File: src/rtl/vslc_timer_pkg.sv
`default_nettype none
// ============================================================================
// vslc_timer_pkg : shared types and constants for the VSLC timer bank
// Rev 1.0
// ============================================================================
package vslc_timer_pkg;

  typedef enum logic [1:0] {
    TMR_CYCLE    = 2'd0,
    TMR_ONESHOT  = 2'd1,
    TMR_RETRIG   = 2'd2,
    TMR_DELAY_ON = 2'd3
  } tmr_mode_e;

  localparam logic [1:0] CFG_PA   = 2'd0;
  localparam logic [1:0] CFG_PB   = 2'd1;
  localparam logic [1:0] CFG_CTRL = 2'd2;
  localparam logic [1:0] CFG_RSVD = 2'd3;

  localparam int PA_RST = 1;
  localparam int PB_RST = 2;

endpackage
`default_nettype wire

File: src/rtl/vslc_timer_bank_if.sv
`default_nettype none
// ============================================================================
// vslc_timer_bank_if : executor-to-timer-bank strobe, config and status bus
// Rev 1.0
// ============================================================================
interface vslc_timer_bank_if #(
  parameter int N_CH  = 4,
  parameter int CNT_W = 10,
  parameter int CH_W  = 2
);
  logic [N_CH-1:0]  start;
  logic [N_CH-1:0]  stop;
  logic             cfg_we;
  logic [CH_W-1:0]  cfg_ch;
  logic [1:0]       cfg_addr;
  logic [CNT_W-1:0] cfg_wdata;
  logic             cfg_err;
  logic [N_CH-1:0]  tmr_out;
  logic [N_CH-1:0]  busy;
  logic [N_CH-1:0]  done;

  modport master (
    output start, stop, cfg_we, cfg_ch, cfg_addr, cfg_wdata,
    input  cfg_err, tmr_out, busy, done
  );

  modport slave (
    input  start, stop, cfg_we, cfg_ch, cfg_addr, cfg_wdata,
    output cfg_err, tmr_out, busy, done
  );
endinterface
`default_nettype wire

File: src/rtl/vslc_timer_channel.sv
`default_nettype none
// ============================================================================
// vslc_timer_channel : one two-phase timer (prescaler, counter, phase FSM)
// Rev 1.0
// ============================================================================
module vslc_timer_channel
  import vslc_timer_pkg::*;
#(
  parameter int CNT_W = 10,
  parameter int DIV_W = 4
) (
  input  logic             clk,
  input  logic             rst_n,
  input  logic             start_i,
  input  logic             stop_i,
  input  logic             cfg_we_i,
  input  logic [1:0]       cfg_addr_i,
  input  logic [CNT_W-1:0] cfg_wdata_i,
  output logic             tmr_out_o,
  output logic             busy_o,
  output logic             done_o
);
  localparam int PRE_W = 1 << DIV_W;

  localparam logic [1:0] ST_IDLE = 2'd0;
  localparam logic [1:0] ST_A    = 2'd1;
  localparam logic [1:0] ST_B    = 2'd2;
  localparam logic [1:0] ST_HOLD = 2'd3;

  logic [CNT_W-1:0] pa_q, pa_d, pb_q, pb_d, cnt_q, cnt_d;
  logic [DIV_W-1:0] div_q, div_d;
  tmr_mode_e        mode_q, mode_d;
  logic [PRE_W-1:0] pre_q, pre_d;
  logic [1:0]       st_q, st_d;
  logic             out_q, out_d, done_q, done_d;

  logic [CNT_W-1:0] w_pa, w_pb, w_per;
  logic [DIV_W-1:0] w_div;
  tmr_mode_e        w_mode;
  logic [PRE_W-1:0] w_pre_lim;
  logic             w_ctrl_wr, w_running, w_tick, w_end;

  // A write in the same cycle as a start or tick is seen before the register updates.
  assign w_ctrl_wr = cfg_we_i && (cfg_addr_i == CFG_CTRL);
  assign w_pa      = (cfg_we_i && cfg_addr_i == CFG_PA) ? cfg_wdata_i : pa_q;
  assign w_pb      = (cfg_we_i && cfg_addr_i == CFG_PB) ? cfg_wdata_i : pb_q;
  assign w_div     = w_ctrl_wr ? cfg_wdata_i[DIV_W-1:0] : div_q;
  assign w_mode    = w_ctrl_wr ? tmr_mode_e'(cfg_wdata_i[DIV_W +: 2]) : mode_q;
  assign w_pre_lim = ~({PRE_W{1'b1}} << w_div);
  assign w_running = (st_q == ST_A) || (st_q == ST_B);
  assign w_tick    = w_running && (pre_q == w_pre_lim);
  assign w_per     = (st_q == ST_B) ? w_pb : w_pa;
  assign w_end     = w_tick && (cnt_q >= w_per);

  always_comb begin
    pa_d   = w_pa;
    pb_d   = w_pb;
    div_d  = w_div;
    mode_d = w_mode;
    pre_d  = pre_q;
    cnt_d  = cnt_q;
    st_d   = st_q;
    out_d  = out_q;
    done_d = 1'b0;

    if (stop_i) begin
      st_d  = ST_IDLE;
      out_d = 1'b0;
      cnt_d = '0;
      pre_d = '0;
    end else if (start_i && (st_q == ST_IDLE || w_mode == TMR_RETRIG)) begin
      st_d  = ST_A;
      cnt_d = '0;
      pre_d = '0;
      out_d = (w_mode != TMR_DELAY_ON);
    end else if (w_running) begin
      if (!w_tick) begin
        pre_d = pre_q + 1'b1;
      end else begin
        pre_d = '0;
        if (!w_end) begin
          cnt_d = cnt_q + 1'b1;
        end else begin
          cnt_d = '0;
          if (st_q == ST_A) begin
            if (mode_q == TMR_DELAY_ON) begin
              st_d   = ST_HOLD;
              out_d  = 1'b1;
              done_d = 1'b1;
            end else if (mode_q != TMR_CYCLE && w_pb == '0) begin
              st_d   = ST_IDLE;
              out_d  = 1'b0;
              done_d = 1'b1;
            end else begin
              st_d  = ST_B;
              out_d = 1'b0;
            end
          end else begin
            done_d = 1'b1;
            if (mode_q == TMR_CYCLE) begin
              st_d  = ST_A;
              out_d = 1'b1;
            end else begin
              st_d  = ST_IDLE;
              out_d = 1'b0;
            end
          end
        end
      end
    end
  end

  always_ff @(posedge clk or negedge rst_n) begin
    if (!rst_n) begin
      pa_q   <= CNT_W'(PA_RST);
      pb_q   <= CNT_W'(PB_RST);
      div_q  <= '0;
      mode_q <= TMR_CYCLE;
      pre_q  <= '0;
      cnt_q  <= '0;
      st_q   <= ST_IDLE;
      out_q  <= 1'b0;
      done_q <= 1'b0;
    end else begin
      pa_q   <= pa_d;
      pb_q   <= pb_d;
      div_q  <= div_d;
      mode_q <= mode_d;
      pre_q  <= pre_d;
      cnt_q  <= cnt_d;
      st_q   <= st_d;
      out_q  <= out_d;
      done_q <= done_d;
    end
  end

  assign tmr_out_o = out_q;
  assign busy_o    = (st_q != ST_IDLE);
  assign done_o    = done_q;

endmodule
`default_nettype wire

File: src/rtl/vslc_timer_bank.sv
`default_nettype none
// ============================================================================
// vslc_timer_bank : N independent two-phase timers with shared config port
// Rev 1.0
// ============================================================================
module vslc_timer_bank
  import vslc_timer_pkg::*;
#(
  parameter int N_CH  = 4,
  parameter int CNT_W = 10,
  parameter int DIV_W = 4,
  parameter int CH_W  = 2
) (
  input logic              clk,
  input logic              rst_n,
  vslc_timer_bank_if.slave bus
);
  logic [CH_W-1:0] w_ch;
  logic [N_CH-1:0] w_busy, w_out, w_done, w_ch_we;
  logic            w_in_range, w_tgt_busy, w_drop;
  logic            cfg_err_q, cfg_err_d;

  assign w_ch = bus.cfg_ch;

  // Ctrl registers are frozen while a channel runs; such writes are refused.
  always_comb begin
    w_tgt_busy = 1'b0;
    w_ch_we    = '0;
    w_in_range = (32'(w_ch) < 32'(N_CH));
    for (int i = 0; i < N_CH; i++) begin
      if (32'(w_ch) == 32'(i)) w_tgt_busy = w_busy[i];
    end
    w_drop = bus.cfg_we && (!w_in_range || (bus.cfg_addr == CFG_RSVD) ||
                            ((bus.cfg_addr == CFG_CTRL) && w_tgt_busy));
    for (int i = 0; i < N_CH; i++) begin
      w_ch_we[i] = bus.cfg_we && !w_drop && (32'(w_ch) == 32'(i));
    end
    cfg_err_d = w_drop;
  end

  always_ff @(posedge clk or negedge rst_n) begin
    if (!rst_n) cfg_err_q <= 1'b0;
    else        cfg_err_q <= cfg_err_d;
  end

  for (genvar g = 0; g < N_CH; g++) begin : g_ch
    vslc_timer_channel #(
      .CNT_W (CNT_W),
      .DIV_W (DIV_W)
    ) u_ch (
      .clk         (clk),
      .rst_n       (rst_n),
      .start_i     (bus.start[g]),
      .stop_i      (bus.stop[g]),
      .cfg_we_i    (w_ch_we[g]),
      .cfg_addr_i  (bus.cfg_addr),
      .cfg_wdata_i (bus.cfg_wdata),
      .tmr_out_o   (w_out[g]),
      .busy_o      (w_busy[g]),
      .done_o      (w_done[g])
    );
  end

  assign bus.tmr_out = w_out;
  assign bus.busy    = w_busy;
  assign bus.done    = w_done;
  assign bus.cfg_err = cfg_err_q;

endmodule
`default_nettype wire

File: src/flat_wrapper.sv
// flat-port wrapper written by rule: the top's interface ports become plain ports
module vslc_timer_bank_flat import vslc_timer_pkg::*;
#(
  parameter int N_CH  = 4,
  parameter int CNT_W = 10,
  parameter int DIV_W = 4,
  parameter int CH_W  = 2
)
  (clk, rst_n, bus_start, bus_stop, bus_cfg_we, bus_cfg_ch, bus_cfg_addr, bus_cfg_wdata, bus_cfg_err, bus_tmr_out, bus_busy, bus_done);
  vslc_timer_bank_if #(.N_CH(N_CH), .CNT_W(CNT_W), .CH_W(CH_W)) bus_i ();
  input logic clk;
  input logic rst_n;
  input wire logic [$bits(bus_i.start)-1:0] bus_start;
  input wire logic [$bits(bus_i.stop)-1:0] bus_stop;
  input wire logic [$bits(bus_i.cfg_we)-1:0] bus_cfg_we;
  input wire logic [$bits(bus_i.cfg_ch)-1:0] bus_cfg_ch;
  input wire logic [$bits(bus_i.cfg_addr)-1:0] bus_cfg_addr;
  input wire logic [$bits(bus_i.cfg_wdata)-1:0] bus_cfg_wdata;
  output wire logic [$bits(bus_i.cfg_err)-1:0] bus_cfg_err;
  output wire logic [$bits(bus_i.tmr_out)-1:0] bus_tmr_out;
  output wire logic [$bits(bus_i.busy)-1:0] bus_busy;
  output wire logic [$bits(bus_i.done)-1:0] bus_done;
  assign bus_i.start = bus_start;
  assign bus_i.stop = bus_stop;
  assign bus_i.cfg_we = bus_cfg_we;
  assign bus_i.cfg_ch = bus_cfg_ch;
  assign bus_i.cfg_addr = bus_cfg_addr;
  assign bus_i.cfg_wdata = bus_cfg_wdata;
  assign bus_cfg_err = bus_i.cfg_err;
  assign bus_tmr_out = bus_i.tmr_out;
  assign bus_busy = bus_i.busy;
  assign bus_done = bus_i.done;
  vslc_timer_bank #(.N_CH(N_CH), .CNT_W(CNT_W), .DIV_W(DIV_W), .CH_W(CH_W)) u_core (.clk(clk), .rst_n(rst_n), .bus(bus_i));
endmodule
File: config.mk
export PLATFORM = ihp-sg13g2
export DESIGN_NAME = vslc_timer_bank_flat
export DESIGN_NICKNAME = d
export VERILOG_FILES = /design/src/rtl/vslc_timer_pkg.sv /design/src/rtl/vslc_timer_bank_if.sv /design/src/rtl/vslc_timer_channel.sv /design/src/rtl/vslc_timer_bank.sv /design/src/flat_wrapper.sv
export SDC_FILE = /design/constraint.sdc
export NUM_CORES = 1
export LEC_CHECK = 0
export ABC_AREA = 1
export BUFFER_PORTS_ARGS = -buffer_cell sg13g2_buf_2
export CAP_MARGIN = 30
export CORE_ASPECT_RATIO = 1.25
export CORE_MARGIN = 20
export CORE_UTILIZATION = 46
export CTS_CLUSTER_SIZE = 5
export DETAILED_ROUTE_END_ITERATION = 8
export GPL_TIMING_DRIVEN = 0
export PLACE_DENSITY = 0.66
export SYNTH_ARGS = -nofsm -noshare
export SYNTH_HDL_FRONTEND = slang
export SYNTH_SLANG_ARGS = --single-unit
export TNS_END_PERCENT = 30
File: constraint.sdc
create_clock -name clk -period 2.4 [get_ports clk]
set_input_delay 0.36 -clock clk [delete_from_list [all_inputs] [get_ports clk]]
set_output_delay 0.36 -clock clk [all_outputs]
set_load 0.005 [all_outputs]
==> flow_summary.toml <==
[logic_synthesis]
yosys_warnings = 1
yosysTopAreaCell = "dfrbpq_1"
syn_nets = 2000
syn_area_per_cell_um2 = 13.3
synth_area_leaders = "dfrbpq_1 (42%), nand2_1 (11%), nor2_1 (6.6%), o21ai_1 (4.6%), inv_1 (4.2%)"
synth_comb_area_leader = "simple AND/OR/NAND/NOR gates"
post_synth_and_or_nand_nor_area_fraction_pct = 32.4
seq_area_frac_synth_pct = 41.9
synth_xor_area_share_pct = 4.09
ys_ff_latch = 225
syn_area_mm2 = 0.0263
synth_top_area_share_pct = 41.9
synth.distinct_cells = 36
synthCells = 1975
muxShareOfSynthArea_pct = 0
synth_compound_area_share_pct = 9.47
ys.flop_type = "dfrbpq_1"

[grt]
gr-usage-metal2_pct = 23.8
metal4_usage_pct = 0.140
grt-busiest-layer = "Metal2"
grt_pass1_vias = 13253
grt_util_all_layers_pct = 8.99
grt_pass1_wl_um = 84900
grt_overflow_total = 0
grt_max_degree = 9
grt_antenna_before_repair = 0
metal3_usage_pct = 13.2

[sta]
slew_violations = 0
rsz0062_at_grt = "yes"
slew_headroom_pct = 87.0
hold_violations = 0
min_period_ns = 2.63
timing.fmax_ghz = 0.381
period_share_pct = 109
timing.final.ws_setup_ns = -0.226
worstMarginPinSlew_ns = 0.326
drv_fanout = 0
setup_viol = 103
skew_ns = 0.00881
tns_ns = -14.06

[critical_path]
reg2reg_from = "u_core.g_ch[2].u_ch.st_q[1]$_DFFE_PN0P_"
cp.depth = 29
critPathSlowestCell = "dfrbpq_1"
arrival_ns = 2.83
ff2ff_setup_slack_ns = -0.23
rr_worst_depth = 29
crit_start = "u_core.g_ch[2].u_ch.st_q[1]$_DFFE_PN0P_"
critPathKind = "register to register"
slowest_delay_ns = 0.19
path_buf_inv = 10
end_kind = "register"
cp-endpoint = "u_core.g_ch[3].u_ch.st_q[0]$_DFFE_PN0P_"
path_delay_family = "simple AND/OR/NAND/NOR gates"
start_kind = "register"
r2r_end = "u_core.g_ch[3].u_ch.st_q[0]$_DFFE_PN0P_"
crit_fanout = 8
required_ns = 2.60

[final_layout]
fillCellCount = 3096
final_common_cell = "nand2_1"
drive_above_1_share_pct = 18.2
syn2layout_area_growth_pct = 20.7
fin_nets = 2288
layout_common_cells = "nand2_1 (367), buf_1 (224), dfrbpq_1 (221), nor2_1 (220), inv_1 (201)"
antenna_cells_inserted = 0

[floorplanning]
ioPinCount = 38
dieHeight_um = 307
tap_cells = 0
row_count = 69
fp.dieW_um = 254
start_util_pct = 47.2
core_mm2 = 0.0557
die_area_mm2 = 0.0780

[run]
maxCapViolCount = 0

[min_path]
hold_path_class = "input port to register"
hold_path.startpoint = "bus_stop[1]"
min_path_cells = 4

[clocking]
clockBufferDepth = 3
tritoncts = "built"
holdBufCountCts = 0
cts.sinks = 225
cts.clk_slew.worst_paths_ns = 0.02
clock_latency_ns = 0.32
root_buffer = "buf_8"
cts_buffers = 54
ctsHtreeMaxLevel = 3

[place]
io_buffers = 28
place_hpwl_um = 40100
place_congestion = 0.472

[power_and_ir_drop]
irDropWorstVdd_uv = 10100
p_leak_nw = 1710
p_per_area_mw_per_mm2 = 405
total_power_mw = 12.9

[drt]
postRouteAntennaNets = 0
drcViolationCount = 0
drtPass1Iterations = 5
drt_iter0_markers = 805
avgRoutedWirePerCell_um = 23.8
vias = 13629
viasPerCell = 6.02
wirelength_um = 53900

[run_status]
status = "finished, violations left"
violations = "setup timing"
worst min-delay path by stage:
stage                                                endpoint  slack, ns
global route          u_core.g_ch[1].u_ch.st_q[0]$_DFFE_PN0P_       0.25
detailed placement   u_core.g_ch[0].u_ch.pre_q[5]$_DFFE_PN0P_       0.29
finish                u_core.g_ch[1].u_ch.st_q[0]$_DFFE_PN0P_       0.26
floorplan           u_core.g_ch[0].u_ch.pre_q[10]$_DFFE_PN0P_       0.27
CTS                   u_core.g_ch[1].u_ch.st_q[0]$_DFFE_PN0P_       0.23
global placement    u_core.g_ch[0].u_ch.pre_q[10]$_DFFE_PN0P_       0.29
logic make-up after synthesis:
logic type | count (synthesis)
and+or+nand+nor | 1032
buffers and inverters | 379
AOI/OAI and AO/OA | 265
DFF | 225
xor gates and xnor gates | 74
where the power goes:
group	internal (mW)	total, mW	switching, mW
combinational	1.10	2.58	1.48
sequential	5.67	5.78	0.108
clock	3.16	4.51	1.35
total	9.92	12.9	2.94
metal layers:
metal,vias up,wire length (um)
Metal1,7047,-
Metal2,6144,29400
Metal3,438,21600
Metal4,0,2890
Metal5,-,0
cells in the mapped netlist (3+ instances only):
master    number
nand2b_1      31
nor2b_1       18
nand2_2       37
a21o_1        11
nand3b_1       3
nand2_1      400
xor2_1        10
buf_8         27
inv_4         10
nor4_1        11
inv_1        203
buf_2         31
xnor2_1       64
buf_1         80
nor2_2        41
nand3_1      105
dfrbpq_1     225
a22oi_1       17
nor2_1       240
a21oi_1      100
buf_16         3
nor3_1        65
and2_1        10
nor2b_2        3
nand4_1       62
inv_2          6
o21ai_1      134
buf_4         18
worst min-delay path: stages:
cell	delay [ns]
buf_2	0.06
a21oi_1	0.05
nand2_2	0.03
nand2_1	0.04
metrics by stage:
| step | util [%] | cells | instance area (um^2) | hold WS [ns] | worst slack (ns) |
|---|---|---|---|---|---|
| 2_1_floorplan | - | 1975 | 26300 | 0.269 | 0.0713 |
| 3_3_place_gp | 47.6 | 2003 | 26500 | 0.285 | -1.11 |
| 3_5_place_dp | 49.0 | 2108 | 27300 | 0.287 | -0.959 |
| 4_1_cts | 55.7 | 2233 | 31000 | 0.234 | -0.218 |
| 5_1_grt | 57.0 | 2264 | 31700 | 0.250 | -0.408 |
| 6_report | 57.0 | 2264 | 31700 | 0.257 | -0.226 |
what timing repair did:
| action | in CTS | in global routing |
|---|---|---|
| cloned | 0 | 0 |
| resized for setup | 138 | 88 |
| endpoints found under the setup margin | 120 | 121 |
| setup buffers | 76 | 40 |
| pin swaps | 34 | 50 |
registers in the layout, indices dropped and copies added (netlist names):
signal,flops
u_core.bus.cfg_err,1
u_core.g_ch.u_ch.cnt_q,40
u_core.g_ch.u_ch.div_q,16
u_core.g_ch.u_ch.done_o,4
u_core.g_ch.u_ch.mode_q,8
u_core.g_ch.u_ch.pa_q,40
u_core.g_ch.u_ch.pb_q,40
u_core.g_ch.u_ch.pre_q,64
u_core.g_ch.u_ch.st_q,8
u_core.g_ch.u_ch.tmr_out_o,4
final cells by class:
class / count / area (um^2) / share of cell area (%)
multi-input combinational: 1371 / 12500 / 39.2
sequential: 225 / 11000 / 34.8
timing repair buffer: 239 / 2690 / 8.49
clock buffer: 57 / 2390 / 7.53
buffer: 152 / 1890 / 5.95
inverter: 220 / 1280 / 4.03
Note: power is estimated with default switching activity, not from simulation.
